[src/rtl/toy_seq_controller.sv]
// Multi-cycle sequencer for the toy CPU: fetch, decode, optional data-memory
// access and execute, with memory handshake stalls bounded by TIMEOUT.
module toy_seq_controller #(
    parameter int OPW     = 4,
    parameter int TIMEOUT = 15
) (
    input  logic           clk,
    input  logic           rst,
    input  logic [OPW-1:0] opcode,
    input  logic           imem_ready,
    input  logic           dmem_ready,
    input  logic           flag_c,
    input  logic           flag_z,
    output logic           rd_imem,
    output logic           ir_load,
    output logic           pc_en,
    output logic [1:0]     src_pc,
    output logic [2:0]     alu_op,
    output logic           wr_t,
    output logic           wr_a,
    output logic           src_a,
    output logic           rd_dmem,
    output logic           wr_dmem,
    output logic           src_adr,
    output logic           src_data,
    output logic           halted,
    output logic           err_illegal,
    output logic           err_timeout
);
    typedef enum logic [2:0] {FETCH, DECODE, MEM_RD, MEM_WR, EXEC, HALT} state_t;

    localparam int            CW       = (TIMEOUT > 0) ? $clog2(TIMEOUT + 1) : 1;
    localparam logic [CW-1:0] CNT_MAX  = '1;
    localparam logic [CW-1:0] CNT_LAST = (TIMEOUT > 0) ? CW'(TIMEOUT - 1) : '0;

    localparam logic [3:0] OP_JMP = 4'h0, OP_ADC = 4'h1, OP_XOR = 4'h2, OP_SBR = 4'h3;
    localparam logic [3:0] OP_ROR = 4'h4, OP_TAT = 4'h5, OP_OR  = 4'h6, OP_ILL = 4'h7;
    localparam logic [3:0] OP_AND = 4'h8, OP_LDC = 4'h9, OP_BCC = 4'hA, OP_BNE = 4'hB;
    localparam logic [3:0] OP_LDI = 4'hC, OP_STT = 4'hD, OP_LDA = 4'hE, OP_STA = 4'hF;

    state_t         state, nxt;
    logic [OPW-1:0] op;
    logic [CW-1:0]  cnt;
    logic [31:0]    op_ext;
    logic [3:0]     op4;
    logic           op_bad, cls_rd, cls_wr, is_wr_a, is_src_a, taken;
    logic [2:0]     alu_sel;
    logic           fetch_hit, waiting, ready_now, timed_out;

    assign op_ext   = 32'(op);
    assign op4      = op_ext[3:0];
    assign op_bad   = (op_ext > 32'd15) || (op4 == OP_ILL);
    assign is_wr_a  = op4 inside {OP_ADC, OP_XOR, OP_SBR, OP_ROR, OP_OR, OP_AND, OP_LDC, OP_LDI, OP_LDA};
    assign is_src_a = op4 inside {OP_LDC, OP_LDI, OP_LDA};
    assign taken    = (op4 == OP_JMP) || (op4 == OP_BCC && !flag_c) || (op4 == OP_BNE && !flag_z);

    always_comb begin
        cls_rd  = 1'b0;
        cls_wr  = 1'b0;
        alu_sel = 3'b000;
        case (op4)
            OP_ADC, OP_XOR, OP_SBR, OP_OR, OP_AND, OP_LDC, OP_LDI, OP_LDA: cls_rd = 1'b1;
            OP_STT, OP_STA: cls_wr = 1'b1;
            default: ;
        endcase
        case (op4)
            OP_SBR:  alu_sel = 3'b001;
            OP_ROR:  alu_sel = 3'b100;
            OP_XOR:  alu_sel = 3'b101;
            OP_OR:   alu_sel = 3'b110;
            OP_AND:  alu_sel = 3'b111;
            default: alu_sel = 3'b000;
        endcase
    end

    // rd_imem is low for the single cycle after reset release; FETCH only
    // accepts a word or counts stall cycles once the request is out.
    assign fetch_hit = (state == FETCH) && rd_imem && imem_ready;
    assign waiting   = ((state == FETCH) && rd_imem) || (state == MEM_RD) || (state == MEM_WR);
    assign ready_now = (state == FETCH) ? imem_ready : dmem_ready;
    assign timed_out = (TIMEOUT > 0) && waiting && !ready_now && (cnt == CNT_LAST);

    assign ir_load = fetch_hit;
    assign src_pc  = (state == EXEC && taken) ? 2'b01 : 2'b00;

    always_comb begin
        nxt = state;
        case (state)
            FETCH:  if (fetch_hit) nxt = DECODE;
                    else if (timed_out) nxt = HALT;
            DECODE: if (op_bad) nxt = HALT;
                    else if (cls_rd) nxt = MEM_RD;
                    else if (cls_wr) nxt = MEM_WR;
                    else nxt = EXEC;
            MEM_RD, MEM_WR: if (dmem_ready) nxt = EXEC;
                            else if (timed_out) nxt = HALT;
            EXEC:   nxt = FETCH;
            HALT:   nxt = HALT;
            default: nxt = HALT;
        endcase
    end

    // Outputs are registered from the next state so they line up with it.
    always_ff @(posedge clk or posedge rst) begin
        if (rst) begin
            state       <= FETCH;
            op          <= '0;
            cnt         <= '0;
            rd_imem     <= 1'b0;
            pc_en       <= 1'b0;
            alu_op      <= 3'b000;
            wr_t        <= 1'b0;
            wr_a        <= 1'b0;
            src_a       <= 1'b0;
            rd_dmem     <= 1'b0;
            wr_dmem     <= 1'b0;
            src_adr     <= 1'b0;
            src_data    <= 1'b0;
            halted      <= 1'b0;
            err_illegal <= 1'b0;
            err_timeout <= 1'b0;
        end else begin
            state <= nxt;
            if (fetch_hit)
                op <= opcode;
            if (nxt != state)
                cnt <= '0;
            else if (waiting && !ready_now && cnt != CNT_MAX)
                cnt <= cnt + CW'(1);
            if (state == DECODE && op_bad)
                err_illegal <= 1'b1;
            if (timed_out)
                err_timeout <= 1'b1;
            rd_imem  <= (nxt == FETCH);
            rd_dmem  <= (nxt == MEM_RD);
            wr_dmem  <= (nxt == MEM_WR);
            src_adr  <= (nxt == MEM_RD && op4 == OP_LDI) || (nxt == MEM_WR && op4 == OP_STT);
            src_data <= (nxt == MEM_WR && op4 == OP_STT);
            alu_op   <= (nxt == MEM_RD || nxt == EXEC) ? alu_sel : 3'b000;
            pc_en    <= (nxt == EXEC);
            wr_a     <= (nxt == EXEC) && is_wr_a;
            src_a    <= (nxt == EXEC) && is_src_a;
            wr_t     <= (nxt == EXEC) && (op4 == OP_TAT);
            halted   <= (nxt == HALT);
        end
    end
endmodule

[config.mk]
export PLATFORM = ihp-sg13g2
export DESIGN_NAME = toy_seq_controller
export DESIGN_NICKNAME = d
export VERILOG_FILES = /design/src/rtl/toy_seq_controller.sv
export SDC_FILE = /design/constraint.sdc
export NUM_CORES = 1
export LEC_CHECK = 0
export CAP_MARGIN = 20
export CORE_UTILIZATION = 46
export DETAILED_ROUTE_END_ITERATION = 10
export DONT_BUFFER_PORTS = 1
export SKIP_LAST_GASP = 1
export SLEW_MARGIN = 5
export SYNTH_ARGS = -nofsm -noshare
export SYNTH_HDL_FRONTEND = slang
export SYNTH_SLANG_ARGS = --single-unit
[constraint.sdc]
create_clock -name clk -period 1.7 [get_ports clk]
set_input_delay 0.51 -clock clk [delete_from_list [all_inputs] [get_ports clk]]
set_output_delay 0.51 -clock clk [all_outputs]
set_load 0.01 [all_outputs]
==> qor.tcl, run 1 <==
set qor(run_status) {completed}
set qor(netlist_top_cells_area) {dfrbpq_1, mux2_1, o21ai_1}
set qor(clk_path_buf_depth) 2
set qor(cp_cell_sequence) {nand2_1 -> o21ai_1 -> o21ai_1 -> nor4_1}
set qor(path_common_cell) {o21ai_1}
set qor(drtIter0Drc) 81
set qor(syn-mean-instance-area_um2) 17.8
set qor(fin_crit_sh_pct) 90.0
set qor(wl_per_cell_um) 26.4
set qor(finish.cell_count_without_fillers) 146
set qor(synthDominantCellAreaShare_pct) 52.6
set qor(setup-violations-final) 0
set qor(final_common_cell) {dfrbpq_1}
set qor(syn_to_final_growth_pct) 2.02
set qor(numCtsBuffers) 5
set qor(min-delay-path-class) {reg2reg}
set qor(shortest_period_the_worst_path_allows_ns) 1.53
set qor(die_w_um) 108
set qor(total_via_count_in_the_routed_design) 975
set qor(portBuffers) 0
set qor(ant_nets) 0
set qor(fin_setup_tns_ns) 0
set qor(place.detailed.instances) 139
set qor(grt_remaining_overflow) 0
set qor(number_of_global_route_vias_before_repair) 1000
set qor(worstSetupPathType) {reg2out}
set qor(timing.critical_path.max_delay_family) {simple AND/OR/NAND/NOR gates}
set qor(mostFrequentLayoutCells) {dfrbpq_1, o21ai_1, nor2_1}
set qor(setup.worst_path.end_class) {output port}
set qor(final-hold-violation-count) 0
set qor(p_per_area_nw_per_um2) 836
set qor(finalWeightedCongestion) 0.453
set qor(cts.clk_slew.worst_paths_ns) 0.05
set qor(synth.yosys.warnings) 1
set qor(floorplan.tapcells) 0
set qor(crit_path_buffers_inverters) 0
set qor(synthDominantAreaCellType) {dfrbpq_1}
set qor(fp.dieArea_um2) 11600
set qor(rows) 18
set qor(final_nets) 156
set qor(clock_sink_count) 26
set qor(final_layout_size_suffix_gt1_share_pct) 7.53
set qor(worst_skew_pair.late_latency_ns) 0.20
set qor(total_leakage_power_nw) 162
set qor(cp_data_required_time_ns) 1.19
set qor(max_freq_ghz) 0.654
set qor(grt_setup_unrepaired) {false}
set qor(firstDrtPassIters) 4
set qor(startpoint_type) {register}
set qor(slowest_stage) {dfrbpq_1}
set qor(syn_area_um2) 2420
set qor(sequential_cell_area_um2) 1270
set qor(maxSlewViolCount) 0
set qor(floorplan.core_area_um2) 4900
set qor(n_fill_cell) 283
set qor(cts-root-buf) {buf_4}
set qor(grt_max_degree) 9
set qor(worst-path-max-fanout) 8
set qor(irDropWorstVdd_uv) 4900
set qor(die_height_um) 108
set qor(postCtsResizedCells) 0
set qor(grt_util_all_layers_pct) 5.11
set qor(cts.htree.levels) 2
set qor(initial_core_util_pct) 49.4
set qor(cts-hold-fix-buffers) 0
set qor(grt_antenna_before_repair) 0
set qor(grt_pass1_wl_mm) 6.36
set qor(worst_ep_arrival_time_ns) 1.02
set qor(slew_headroom_pct) 88.9
set qor(vias_per_cell) 6.68
set qor(max_slew.worst_pin.slew_ns) 0.279
set qor(total_of_max_cap_violations) 0
set qor(ys_seq_area_share_pct) 52.6
set qor(tritoncts_clock_tree) {done}
set qor(io_pins) 28
set qor(synth_cell_types) 29
set qor(cts.repair_timing.setup_buffer_count) 0
set qor(dp.final_hpwl_mm) 3.02
set qor(multi_input_comb_area_um2) 987
set qor(synth_fp_nets) 146
set qor(syn-instance-count) 136
set qor(maximum_single_stage_delay_on_the_critical_path_ns) 0.26
set qor(finalClockSkew_ns) 0.00981
set qor(pins_over_their_fanout_limit) 0
set qor(finalWirelength_mm) 3.85
set qor(ys_ff_latch) 26
set qor(post-route-drc-count) 0
set qor(insertedDiodeCount) 0
-- metrics by stage --
| stage | worst slack [ns] | utilization, % | total power [mW] | hold WS, ns | cell area, um2 |
|---|---|---|---|---|---|
| 2_1_floorplan | 0.347 | - | 1.72 | 0.276 | 2420 |
| 3_3_place_gp | 0.282 | 48.7 | 1.82 | 0.299 | 2390 |
| 3_5_place_dp | 0.260 | 48.7 | 1.84 | 0.300 | 2390 |
| 4_1_cts | 0.144 | 50.4 | 2.08 | 0.314 | 2470 |
| 5_1_grt | 0.0672 | 50.4 | 2.20 | 0.330 | 2470 |
| 6_report | 0.170 | 50.4 | 2.07 | 0.309 | 2470 |
-- worst paths after layout --
path | start | end | slack [ns] | cells after the start
max | op[3] | src_pc[0] | 0.17 | 4
min | cnt[3] | cnt[3] | 0.31 | 2
max reg2reg | cnt[1] | src_adr | 0.40 | 6
min reg2reg | cnt[3] | cnt[3] | 0.31 | 2
max in group asynchronous | rst | alu_op[0] | 0.73 | 3
min in group asynchronous | rst | state[1] | 0.52 | 1
-- metal layers --
metal   wire length (um)  track usage, %  part of all wire, %  vias to the layer above
Metal2              2110            13.9                   55                      424
Metal5                 0               0                    0                        -
Metal1                 -               -                    -                      525
Metal4               137           0.128                  3.6                        0
Metal3              1600            7.27                   42                       26
-- registers in the layout (all words and copies together), names as in the netlist --
signal       count
halted           1
src_adr          1
op               4
src_data         1
err_timeout      1
wr_a             1
pc_en            1
rd_dmem          1
alu_op           3
rd_imem          1
wr_t             1
src_a            1
cnt              4
wr_dmem          1
err_illegal      1
state            3
-- layout make-up --
type	count	share of cell area (%)
clock buffer	5	2.94
tie	1	0.294
clock inverter	2	0.441
timing repair buffer	9	2.79
multi-input combinational	96	39.9
sequential	26	51.5
inverter	7	2.06
-- tightest hold or removal path: cells and delay by family, from the launching register on --
family         cells  cell delay [ns]
AO/OA/AOI/OAI      2             0.09
flip-flops         1             0.19
-- where the power goes --
group          switching, mW  internal [mW]  total [mW]
Clock                  0.130          0.112       0.242
Combinational          0.362          0.253       0.615
Sequential             0.129           1.08        1.21
Total                  0.621           1.44        2.07
-- cells by family (layout without fill, tap and decap cells) --
kind of cell / after synthesis / after routing / synth area share (%)
AND/OR/NAND/NOR: 61 / 61 / 23.3
AO/OA/AOI/OAI: 28 / 28 / 12.5
flip-flops: 26 / 26 / 52.6
buffers and inverters: 13 / 23 / 6.37
multiplexers: 5 / 5 / 3.75
XOR/XNOR: 2 / 2 / 1.20
other: 1 / 1 / 0.300
-- synthesized netlist by cell type --
library cell  instances
dfrbpq_1             26
nand2b_1              3
nand3_1               3
a22oi_1               2
a21oi_1               6
or2_1                 5
nand4_1               2
nand2_1               6
xor2_1                1
nor2b_1               6
buf_16                1
nor2_1                9
inv_1                 6
a221oi_1              5
mux2_1                5
nor3_1                7
and4_1                1
a21o_1                5
or3_1                 2
and3_1                1
xnor2_1               1
buf_4                 3
inv_8                 1
tielo                 1
buf_1                 2
nor4_1                7
and2_1                6
nand2_2               3
o21ai_1              10
No activity file was read; power rests on OpenSTA's default activity.
==> inputs of run 2 (changes only) <==
==> constraint.sdc (replaced) <==
create_clock -name clk -period 1.7 [get_ports clk]
set_input_delay 0.51 -clock clk [delete_from_list [all_inputs] [get_ports clk]]
set_output_delay 0.51 -clock clk [all_outputs]
set_load 0.02 [all_outputs]
==> qor.tcl, run 2 (same netlist as run 1, synthesis figures left out) <==
set qor(clockPowerShare_pct) 11.1 ;# -0.6 points
set qor(metal4_wirelength_um) 59 ;# -57%
set qor(place.detailed.instances) 140 ;# +0.72%
set qor(shortest_period_the_worst_path_allows_ns) 1.59 ;# +0.0572 ns
set qor(number_of_global_route_vias_before_repair) 962 ;# -3.8%
set qor(die_w_um) 108 ;# unchanged
set qor(fp.dieArea_um2) 11600 ;# unchanged
set qor(rows) 18 ;# unchanged
set qor(maxSlewViolCount) 0 ;# unchanged
set qor(run_status) {completed}
set qor(fin_crit_sh_pct) 93.4 ;# +3.4 points
set qor(postCtsResizedCells) 0 ;# unchanged
set qor(total_of_max_cap_violations) 0 ;# unchanged
set qor(tritoncts_clock_tree) {done}
set qor(total_leakage_power_nw) 161 ;# -0.47%
set qor(fraction_of_power_consumed_by_sequential_logic_pct) 59.0 ;# +0.5 points
set qor(switching_share_pct) 31.1 ;# +1.0 points
set qor(final-hold-violation-count) 0 ;# unchanged
set qor(clk_path_buf_depth) 2 ;# unchanged
set qor(regToRegSetupSlack_ns) 0.42 ;# +0.02 ns
set qor(worst-path-max-fanout) 8 ;# unchanged
set qor(worst_hold_slack_after_final_layout_ns) 0.312 ;# +0.00287 ns
set qor(dpl_cell_area_um2) 2390 ;# +0.23%
set qor(dr_wl_metal3_mm) 1.59 ;# -1.1%
set qor(cts.clk_slew.worst_paths_ns) 0.05 ;# about the same
set qor(crit_path_buffers_inverters) 1 ;# +1
set qor(io_pins) 28 ;# unchanged
set qor(portBuffers) 0 ;# unchanged
set qor(power.total_mw) 2.09 ;# +1.3%
set qor(syn_to_final_growth_pct) 2.25
set qor(worstSetupPathType) {reg2out}
set qor(clock_sink_count) 26 ;# unchanged
set qor(holdPathStages) 2 ;# unchanged
set qor(cts.repair_timing.setup_buffer_count) 0 ;# unchanged
set qor(finalWeightedCongestion) 0.453 ;# about the same
set qor(worst_ep_arrival_time_ns) 1.08 ;# +0.06 ns
set qor(irDropWorstVdd_uv) 6380 ;# +30%
set qor(maximum_single_stage_delay_on_the_critical_path_ns) 0.27 ;# about the same
set qor(firstDrtPassIters) 4 ;# unchanged
set qor(slowest_stage) {dfrbpq_1}
set qor(die_height_um) 108 ;# unchanged
set qor(grt_remaining_overflow) 0 ;# unchanged
set qor(largestRegisters) {cnt (4), op (4)}
set qor(grt_pass1_wl_mm) 5.95 ;# -6.4%
set qor(dp.final_hpwl_mm) 2.97 ;# -1.5%
set qor(cts.htree.levels) 2 ;# unchanged
set qor(final_nets) 157 ;# +0.64%
set qor(worstRegToRegCells) 6 ;# unchanged
set qor(grt_max_degree) 9 ;# unchanged
set qor(total_via_count_in_the_routed_design) 983 ;# +0.82%
set qor(initial_core_util_pct) 49.4 ;# unchanged
set qor(hold_end) {cnt[3]}
set qor(ant_nets) 0 ;# unchanged
set qor(utilization_pct) 50.6 ;# +0.11 points
set qor(wl_per_cell_um) 25.5 ;# -3.4%
set qor(worstHoldStart) {cnt[3]}
set qor(floorplan.core_area_um2) 4900 ;# unchanged
set qor(slew_headroom_pct) 90.7 ;# +1.9 points
set qor(finalWirelength_mm) 3.75 ;# -2.7%
set qor(post-route-drc-count) 0 ;# unchanged
set qor(comb_power_share_pct) 29.8 ;# about the same
set qor(cts-root-buf) {buf_4}
set qor(startpoint_type) {register}
set qor(floorplan.tapcells) 0 ;# unchanged
set qor(grt_setup_unrepaired) {false}
set qor(cp_cell_sequence) {nand2_1 -> o21ai_1 -> o21ai_1 -> nor4_1 -> buf_1}
set qor(grt_util_all_layers_pct) 4.82 ;# -0.30 points
set qor(total_switching_power_mw) 0.651 ;# +4.8%
set qor(critical_path.reg2reg.endpoint) {cnt[0]}
set qor(worst_skew_pair.late_latency_ns) 0.19 ;# about the same
set qor(finalClockSkew_ns) 0.00568 ;# -0.00413 ns
set qor(insertedDiodeCount) 0 ;# unchanged
set qor(post-place-ws_ns) 0.238 ;# -0.0219 ns
set qor(grt_antenna_before_repair) 0 ;# unchanged
set qor(p_per_area_nw_per_um2) 845 ;# +1.1%
set qor(setup.worst_path.end_class) {output port}
set qor(r2r-start) {state[1]}
set qor(timing.critical_path.max_delay_family) {flip-flops}
set qor(mostFrequentLayoutCells) {dfrbpq_1, o21ai_1, nor2_1, buf_1, inv_1}
set qor(max_freq_ghz) 0.630 ;# -3.6%
set qor(min-delay-path-class) {reg2reg}
set qor(setup-violations-final) 0 ;# unchanged
set qor(vias_per_cell) 6.69 ;# +0.13%
set qor(path_common_cell) {o21ai_1}
set qor(cp_data_required_time_ns) 1.19 ;# about the same
set qor(numCtsBuffers) 5 ;# unchanged
set qor(fin_setup_tns_ns) 0 ;# unchanged
set qor(max_slew.worst_pin.slew_ns) 0.232 ;# -0.0470 ns
set qor(internal_power_mw) 1.44 ;# -0.12%
set qor(cts-hold-fix-buffers) 0 ;# unchanged
set qor(drtIter0Drc) 65 ;# -20%
set qor(postLayoutSetupSlackWorst_ns) 0.113 ;# -0.0572 ns
set qor(dr.max_layer_used) {Metal4}
set qor(final_common_cell) {dfrbpq_1}
set qor(finish.cell_count_without_fillers) 147 ;# +0.68%
set qor(layout.cell_area.non_filler_um2) 2480 ;# +0.22%
set qor(routedLengthmetal2_mm) 2.10 ;# -0.33%
set qor(pins_over_their_fanout_limit) 0 ;# unchanged
set qor(final_layout_size_suffix_gt1_share_pct) 6.80 ;# -0.73 points
[run 2: power groups by stage]
stage	combinational (mW)	sequential (mW)	clock, mW
4_1_cts	0.623	1.24	0.241
5_1_grt	0.696	1.26	0.260
3_3_place_gp	0.607	1.25	0
6_report	0.624	1.24	0.233
3_5_place_dp	0.620	1.25	0
2_1_floorplan	0.556	1.20	0
[run 2: routing by layer]
metal	up-vias	track usage (%)
Metal1	523	-
Metal2	446	12.7
Metal3	14	7.20
Metal4	0	0
Metal5	-	0
[run 2: how the worst max path moves through the flow]
stage	startpoint	endpoint	slack (ns)	cells past startpoint
detailed placement	flag_c	src_pc[0]	0.24	4
CTS	op[3]	src_pc[0]	0.10	5
global route	op[3]	src_pc[0]	0.003	5
global placement	flag_c	src_pc[0]	0.26	4
finish	op[3]	src_pc[0]	0.11	5
floorplan	flag_c	src_pc[0]	0.23	3
[run 2: worst register-to-register path: cells and delay by family, from the launching register on]
family | cells | stage delay (ns)
simple gates | 3 | 0.43
compound gates | 2 | 0.30
flops | 1 | 0.25
buf+inv | 1 | 0.16
[run 2: area by class of cell]
type | count | area (um2)
Tie cell | 1 | 7.26
Clock inverter | 2 | 10.9
Sequential cell | 26 | 1270
Inverter | 7 | 50.8
Multi-Input combinational cell | 96 | 987
Clock buffer | 5 | 72.6
Fill cell | 278 | 2420
Timing Repair Buffer | 10 | 74.4
